File: src/rtl/mem_port_arbiter.sv
// Shares the CPU data-memory port with one auxiliary requester (DMA or debug).
// Define ARB_STARVE_EN to enable the starvation counter and forced grant windows.
module mem_port_arbiter #(
    parameter int STARVE_LIMIT = 8,
    parameter int BURST_MAX    = 4
) (
    input  logic        clk,
    input  logic        rst,
    input  logic        cpu_req,
    input  logic [15:0] cpu_addr,
    input  logic [15:0] cpu_wdata,
    input  logic        cpu_we,
    output logic [15:0] cpu_rdata,
    output logic        cpu_stall,
    input  logic        aux_req,
    input  logic        aux_lock,
    input  logic [15:0] aux_addr,
    input  logic [15:0] aux_wdata,
    input  logic        aux_we,
    output logic        aux_gnt,
    output logic [15:0] aux_rdata,
    output logic        aux_rvalid,
    output logic [15:0] mem_addr,
    output logic [15:0] mem_wdata,
    output logic        mem_we,
    input  logic [15:0] mem_rdata
);

    typedef enum logic [1:0] {
        S_CPU = 2'd0,
        S_AUX = 2'd1
    } state_t;

    localparam bit PARAMS_OK = (STARVE_LIMIT >= 2) && (STARVE_LIMIT <= 255) &&
                               (BURST_MAX >= 1) && (BURST_MAX <= 15);
    localparam bit BURST_EN = (BURST_MAX > 1);
    localparam logic [3:0] BURST_LAST = 4'(BURST_MAX - 1);

    if (!PARAMS_OK) begin : g_bad_params
        $error("mem_port_arbiter: STARVE_LIMIT or BURST_MAX out of range");
    end

    state_t     state;
    logic [3:0] burst_cnt;
    logic       forced;
    logic       aux_read;

`ifdef ARB_STARVE_EN
    localparam logic [7:0] FORCE_AT = 8'(STARVE_LIMIT - 1);

    logic [7:0] wait_cnt;

    assign forced = (wait_cnt == FORCE_AT);

    // Counts consecutive cycles an aux request has lost to the CPU; saturates at the force point.
    always_ff @(posedge clk or negedge rst) begin
        if (!rst) begin
            wait_cnt <= 8'd0;
        end else if (aux_gnt || !aux_req) begin
            wait_cnt <= 8'd0;
        end else if (wait_cnt != FORCE_AT) begin
            wait_cnt <= wait_cnt + 8'd1;
        end
    end
`else
    assign forced = 1'b0;
`endif

    always_comb begin
        aux_gnt = 1'b0;
        if (state == S_AUX) begin
            aux_gnt = aux_req;
        end else begin
            aux_gnt = aux_req & (~cpu_req | forced);
        end
    end

    assign cpu_stall = cpu_req & aux_gnt;
    assign aux_read  = aux_gnt & ~aux_we;
    assign cpu_rdata = mem_rdata;

    assign mem_addr  = aux_gnt ? aux_addr  : cpu_addr;
    assign mem_wdata = aux_gnt ? aux_wdata : cpu_wdata;
    assign mem_we    = aux_gnt ? aux_we    : (cpu_req & cpu_we);

    // Ownership FSM plus the registered aux read return path.
    always_ff @(posedge clk or negedge rst) begin
        if (!rst) begin
            state      <= S_CPU;
            burst_cnt  <= 4'd0;
            aux_rdata  <= 16'h0000;
            aux_rvalid <= 1'b0;
        end else begin
            aux_rvalid <= aux_read;
            if (aux_read) begin
                aux_rdata <= mem_rdata;
            end
            case (state)
                S_CPU: begin
                    if (aux_gnt && aux_lock && BURST_EN) begin
                        state     <= S_AUX;
                        burst_cnt <= 4'd1;
                    end
                end
                S_AUX: begin
                    // A dropped request or lock ends the window so the CPU owns the next cycle.
                    if (aux_req && aux_lock && (burst_cnt < BURST_LAST)) begin
                        burst_cnt <= burst_cnt + 4'd1;
                    end else begin
                        state     <= S_CPU;
                        burst_cnt <= 4'd0;
                    end
                end
                default: begin
                    state     <= S_CPU;
                    burst_cnt <= 4'd0;
                end
            endcase
        end
    end

endmodule

File: config.mk
export PLATFORM = asap7
export DESIGN_NAME = mem_port_arbiter
export DESIGN_NICKNAME = d
export VERILOG_FILES = /design/src/rtl/mem_port_arbiter.sv
export SDC_FILE = /design/constraint.sdc
export NUM_CORES = 1
export LEC_CHECK = 0
export BUFFER_PORTS_ARGS = -buffer_cell BUFx2_ASAP7_75t_R
export CORE_ASPECT_RATIO = 1.4
export CORE_UTILIZATION = 36
export CORNER = TC
export DETAILED_ROUTE_END_ITERATION = 16
export PLACE_DENSITY_LB_ADDON = 0.25
export SETUP_SLACK_MARGIN = 15.0
export SKIP_CTS_REPAIR_TIMING = 1
export SLEW_MARGIN = 0
export SYNTH_ARGS = -nofsm -noshare
export SYNTH_HDL_FRONTEND = slang
export SYNTH_SLANG_ARGS = --single-unit
File: constraint.sdc
# times in ps, capacitances in fF
create_clock -name clk -period 210 [get_ports clk]
set_input_delay 0 -clock clk [delete_from_list [all_inputs] [get_ports clk]]
set_output_delay 0 -clock clk [all_outputs]
set_load 2 [all_outputs]
==> metrics.csv, run 1 <==
metric,value,unit
Worst EP arrival,250,ps
DP Area,34.1,um2
ys async rst share,100,%
Simple-Gate Fraction of Synth Area,25.5,%
Filler Cells Inserted,333,
Final Hold Vio Count,0,
Final GP Congestion,0.545,
register area,7.58,um2
Worst setup EP type,output pin,
failing checks,setup timing,
prevailing post-synth register cell,DFFASRHQNx1,
clock tree from TritonCTS,built,
Setup WS pre-CTS,-0.700,ps
maximum vdd ir drop,1.89,mV
synth warn,1,
First DRT Iteration DRCs,26,
Critical Path Max Stage Delay,75,ps
Max Clock Freq,4000,MHz
CTS max path bufs,2,
root buf cell,BUFx2,
power density over the cells,10100,mW/mm2
"area leader, netlist",DFFASRHQNx1,
crit-path max FO,24,
Post-DRT Antenna Nets,0,
Site Rows,33,
worst skew pair latency,45,ps
hold crit path type,in -> reg,
Top Ports,155,
XOR/XNOR Fraction of Synth Area,0,%
Synth top area share,35.1,%
Final min period,250,ps
Post-Syn Instances,188,
die width,8.55,um
Core ar.,57.7,um2
Die Y-Extent,11.2,um
die area,95.4,um2
DR WL M3,315,um
Initial Util,37.4,%
Crit-path slowest cell,DFFASRHQNx1,
DP HPWL,565,um
final worst path period share,119,%
Layout Nets,463,
largest net degree at the start of global routing,48,
WP data required,210,ps
Finished Cell Area,37.7,um2
"top cells by count, synth","AO21x1 (42), AND3x1 (33), BUFx2 (26)",
Final Max Slew Viols,0,
CP top delay family,flip-flops,
main combinational cell family by area after synthesis,simple AND/OR/NAND/NOR gates,
M4 routed WL,125,um
CTS buffer count,3,
setup slack after layout,-39.8,ps
M2 wire length,225,um
first-pass GRT wire length,1.00,mm
"Reg clk slew, reported paths",33,ps
Setup TNS,-1571,ps
average size of a mapped cell,0.115,um2
H-tree Lvls,1,
WP buf/inv,2,
Max-slew headroom,68.3,%
Final Routed Wirelength,718,um
sequential-to-total area share from yosys stat,35.1,%
crit-path cells,NAND2x2 > BUFx10 > AND3x1 > AO21x2 > BUFx2,
vias in the first global route,2250,
max_cap viols,0,
Crit Path Class,reg -> out,
most area-consuming cells after synthesis,"DFFASRHQNx1 (35%), AO21x1 (17%), AND3x1 (13%)",
Leak,29.7,nW
Critical Path Source Type,register,
DRC,0,
Final setup viols,52,
synth-to-layout area growth,74.5,%
Yosys reg bits,20,
DRT Pass-1 Iters,3,
final core utilization,65.3,%
via count,2506,
GRT Util Overall,8.11,%
outcome,"finished, violations left",
footprint of the multi-input gates,10.6,um2
unrepaired setup endpoints after global routing,yes,
layout cell share with drive strength beyond 1,58.4,%
"Cell Area, Synth",21.6,um2
post-synthesis adder-cell area fraction,0,%
Final Power,0.000379,W
Slew @ Worst Pin,102,ps
IO buf count,154,
ant diodes,0,
skew final,3.48,ps
routed len/inst,1.63,um
Clock Sink Count,20,
total gr overflow,0,
vias per inst,5.68,
Compound-Gate Fraction of Synth Area,22.7,%
count of different cell masters after synthesis,21,
most common cell in the synthesized netlist,AO21x1,
[where the power goes]
| part | switching (W) | total, W | internal [W] | leakage [nW] |
|---|---|---|---|---|
| combinational | 0.0000921 | 0.000197 | 0.000104 | 25.9 |
| clock | 0.0000327 | 0.0000634 | 0.0000307 | 0.443 |
| sequential | 0.00000758 | 0.000119 | 0.000112 | 3.36 |
| total | 0.000132 | 0.000379 | 0.000247 | 29.7 |
[cells by family (layout without fill, tap and decap cells)]
kind of cell	Yosys count	after routing
flip-flops	20	20
other	1	20
AND/OR/NAND/NOR	59	59
buffers and inverters	55	223
AO/OA/AOI/OAI	53	53
[state kept, by name (all words and copies together) (netlist names)]
| name | count |
|---|---|
| aux_rdata | 16 |
| aux_rvalid | 1 |
| burst_cnt | 2 |
| state | 1 |
[metrics by stage]
| step | hold slack (ps) | instances |
|---|---|---|
| finish | 1.03 | 441 |
| global route | -0.770 | 441 |
| CTS | -42.0 | 408 |
| detailed placement | 14.6 | 404 |
| global placement | 14.8 | 404 |
| floorplan | -21.2 | 207 |
[area by class of cell]
class | count | share of cell area [%]
clock buffers | 4 | 1.04
inverters | 23 | 2.90
multi-input cells | 112 | 28.1
flip-flops and latches | 20 | 20.1
well taps | 66 | 5.10
tie cells | 20 | 2.32
repair buffers | 196 | 40.4
[routing by layer]
layer	global-route usage, %	vias to the layer above	share of wire, %
M1	-	989	-
M7	0	-	0
M3	14.8	214	44
M6	0	0	0
M2	16.0	1241	31
M4	5.16	62	17
M5	4.26	0	7.1
[worst paths after layout]
| kind | start | endpoint | slack, ps | cells past startpoint |
|---|---|---|---|---|
| setup / recovery | state[0]$_DFFE_PN0P_ | mem_wdata[2] | -40 | 5 |
| hold / removal | mem_rdata[9] | aux_rdata[9]$_DFFE_PN0P_ | 1 | 4 |
| setup reg to reg | state[0]$_DFFE_PN0P_ | aux_rdata[0]$_DFFE_PN0P_ | -23 | 6 |
| hold reg to reg | aux_rdata[12]$_DFFE_PN0P_ | aux_rdata[12]$_DFFE_PN0P_ | 69 | 2 |
| max in group asynchronous | rst | aux_rdata[12]$_DFFE_PN0P_ | 180 | 4 |
| min in group asynchronous | rst | aux_rdata[5]$_DFFE_PN0P_ | 3 | 4 |
[placed cells by master, fill, tap and decap left out]
cell	Yosys	final
AOI211x1	1	1
INVx3	0	2
AO21x2	6	6
INVx1	21	19
NAND2x1	3	1
BUFx10	0	1
BUFx3	4	7
AND2x4	1	1
NOR2x1	2	1
INVx2	2	2
NOR2x2	0	1
BUFx6f	2	10
OR3x1	1	1
BUFx8	0	1
OR3x2	1	1
OA21x2	2	2
BUFx2	26	181
TIEHIx1	1	20
NAND2x2	0	2
AND5x1	1	1
AND3x1	33	33
OR4x1	1	1
AND4x1	16	16
AO21x1	42	42
DFFASRHQNx1	20	20
OA211x2	2	2
[worst reg2reg max path: stages (launching register included)]
cell and delay (ps):
DFFASRHQNx1 75, BUFx3 29, BUFx6f 17, AND2x4 18, OR3x2 44, BUFx6f 25
AO21x1 21
No activity file was read; power rests on OpenSTA's default activity.
==> run 2, diff against run 1 <==
--- a/config.mk
+++ b/config.mk
@@ -7,7 +7,7 @@
 export LEC_CHECK = 0
 export BUFFER_PORTS_ARGS = -buffer_cell BUFx2_ASAP7_75t_R
 export CORE_ASPECT_RATIO = 1.4
-export CORE_UTILIZATION = 36
+export CORE_UTILIZATION = 43
 export CORNER = TC
 export DETAILED_ROUTE_END_ITERATION = 16
 export PLACE_DENSITY_LB_ADDON = 0.25
==> constraint.sdc (replaced) <==
# times in ps, capacitances in fF
create_clock -name clk -period 321 [get_ports clk]
set_input_delay 0 -clock clk [delete_from_list [all_inputs] [get_ports clk]]
set_output_delay 0 -clock clk [all_outputs]
set_load 2 [all_outputs]
==> run 2 against run 1 <==
Against the previous run:
- the flow now finishes without violations
- clock skew decreased by 1.3 ps
- final cell count decreased by 4.8%
- non-clock buffer count decreased by 14
- largest power group unchanged
- final area decreased by 6.7%
- critical path type unchanged
==> metrics.csv, run 2 (same netlist as run 1, synthesis figures left out) <==
metric,value,unit,change
outcome,"finished, final reports clean",,
Final Max Slew Viols,0,,unchanged
largest net degree at the start of global routing,48,,unchanged
vias per inst,5.84,,+2.8%
Site Rows,30,,-9.1%
most frequent CP cell,NAND2x1,,
CTS max path bufs,2,,unchanged
"commonest non-fill, non-tap cell in the layout",BUFx2,,
Max Clock Freq,3530,MHz,
Slew @ Worst Pin,114,ps,+12.0 ps
vias in the first global route,2180,,-3.1%
most frequent cells in the layout,"BUFx2 (181), AO21x1 (42), AND3x1 (33)",,
Final setup viols,0,,-100%
Finished Cell Area,35.2,um2,-6.7%
crit-path cells,NAND2x1 > NAND2x1 > BUFx3 > AO21x2 > BUFx2,,
unrepaired setup endpoints after global routing,no,,
H-tree Lvls,1,,unchanged
Critical Path Max Stage Delay,70,ps,-5 ps
Top Ports,155,,unchanged
DRT Pass-1 Iters,4,,+1
WP data required,321,ps,+111 ps
WP buf/inv,2,,unchanged
Post-DRT Antenna Nets,0,,unchanged
Setup TNS,0,ps,+1571 ps
Critical Path Source Type,register,,
max reg flops,16,,unchanged
skew final,2.22,ps,-1.26 ps
DP Area,33.1,um2,-2.7%
Worst setup EP type,output pin,,
Worst EP arrival,283,ps,+34 ps
Layout Nets,449,,-3.0%
CP top delay family,buffers and inverters,,
M4 routed WL,84,um,-33%
"Reg clk slew, reported paths",32,ps,-2 ps
Leak,25.7,nW,-13%
biggest regs,"aux_rdata x16, burst_cnt x2",,
synth-to-layout area growth,62.9,%,
routed len/inst,1.64,um,+0.91%
clock tree from TritonCTS,built,,
CTS buffer count,3,,unchanged
IO buf count,154,,unchanged
GRT Util Overall,9.57,%,+1.5 points
layout cell share with drive strength beyond 1,55.3,%,-3.1 points
total gr overflow,0,,unchanged
hold crit path type,in -> reg,,
Filler Cells Inserted,267,,-20%
Die Y-Extent,10.4,um,-7.0%
Core ar.,48.1,um2,-17%
Final Power,0.000227,W,-40%
Final min period,283,ps,
Reg with most FFs,aux_rdata,,
footprint of the multi-input gates,10.4,um2,-1.7%
register area,7.58,um2,unchanged
DRC,0,,unchanged
max_cap viols,0,,unchanged
Crit Path Class,reg -> out,,
Crit-path slowest cell,DFFASRHQNx1,,
die width,7.99,um,-6.5%
root buf cell,BUFx2,,
crit-path max FO,21,,-13%
Clock Sink Count,20,,unchanged
maximum vdd ir drop,1.47,mV,-22%
power density over the cells,6460,mW/mm2,-36%
DP HPWL,547,um,-3.1%
Final Routed Wirelength,690,um,-3.9%
Max-slew headroom,64.5,%,-3.7 points
DR WL M3,308,um,-2.2%
final worst path period share,88.3,%,
ant diodes,0,,unchanged
First DRT Iteration DRCs,47,,+81%
Final Hold Vio Count,0,,unchanged
first-pass GRT wire length,1.04,mm,+3.9%
die area,83.0,um2,-13%
worst skew pair latency,44,ps,about the same
Final GP Congestion,0.585,,+7.4%
via count,2453,,-2.1%
M2 wire length,241,um,+7.1%
Initial Util,44.9,%,+7.5 points
run 2: cell types whose count changed in the layout (fill, tap and decap cells not counted), sizes merged:
cell / change
BUF: -15
run 2: cell type report:
cell class                      count  share of cell area (%)
Clock buffer                        3                   0.621
Inverter                           23                    2.94
Multi-Input combinational cell    112                    29.6
Sequential cell                    20                    21.5
Tap cell                           60                    4.97
Tie cell                           20                    2.49
Timing Repair Buffer              182                    37.9
run 2: worst min-delay path: cells and delay by family:
family / cells / cell delay (ps)
buf+inv: 2 / 33
compound gates: 1 / 17
simple gates: 1 / 16
run 2: metal layers:
metal | share of wire [%] | vias up | GRT usage (%)
M6 | 0 | 0 | 0
M3 | 45 | 252 | 18.2
M1 | - | 960 | -
M2 | 35 | 1170 | 20.8
M7 | 0 | - | 0
M5 | 8.1 | 0 | 5.21
M4 | 12 | 71 | 2.84
run 2: worst paths after layout:
check	cells past startpoint	from	to	slack, ps
min in group asynchronous	4	rst	aux_rvalid$_DFF_PN0_	5
setup / recovery	5	state[0]$_DFFE_PN0P_	mem_wdata[9]	38
setup reg to reg	4	state[0]$_DFFE_PN0P_	aux_rdata[0]$_DFFE_PN0P_	83
hold / removal	4	mem_rdata[7]	aux_rdata[7]$_DFFE_PN0P_	1
hold reg to reg	2	aux_rdata[8]$_DFFE_PN0P_	aux_rdata[8]$_DFFE_PN0P_	68
max in group asynchronous	4	rst	burst_cnt[1]$_DFFE_PN0P_	288
run 2: power by group:
group          leakage, nW  switching [W]  internal [W]  total (W)
Clock                0.205      0.0000201    0.00000979  0.0000299
Sequential            3.36     0.00000440     0.0000731  0.0000775
Combinational         22.2      0.0000578     0.0000621   0.000120
run 2: metrics by stage:
step / cells / setup WS, ps / utilization [%] / hold slack, ps
after detailed placement: 392 / 70.3 / 68.9 / 14.4
after global placement: 392 / 73.7 / 68.9 / 14.3
after global routing: 420 / 22.9 / 73.2 / 0.998
final: 420 / 37.6 / 73.2 / 1.43
after floorplan: 207 / 111 / - / -21.2
after CTS: 395 / 16.6 / 69.3 / -40.1
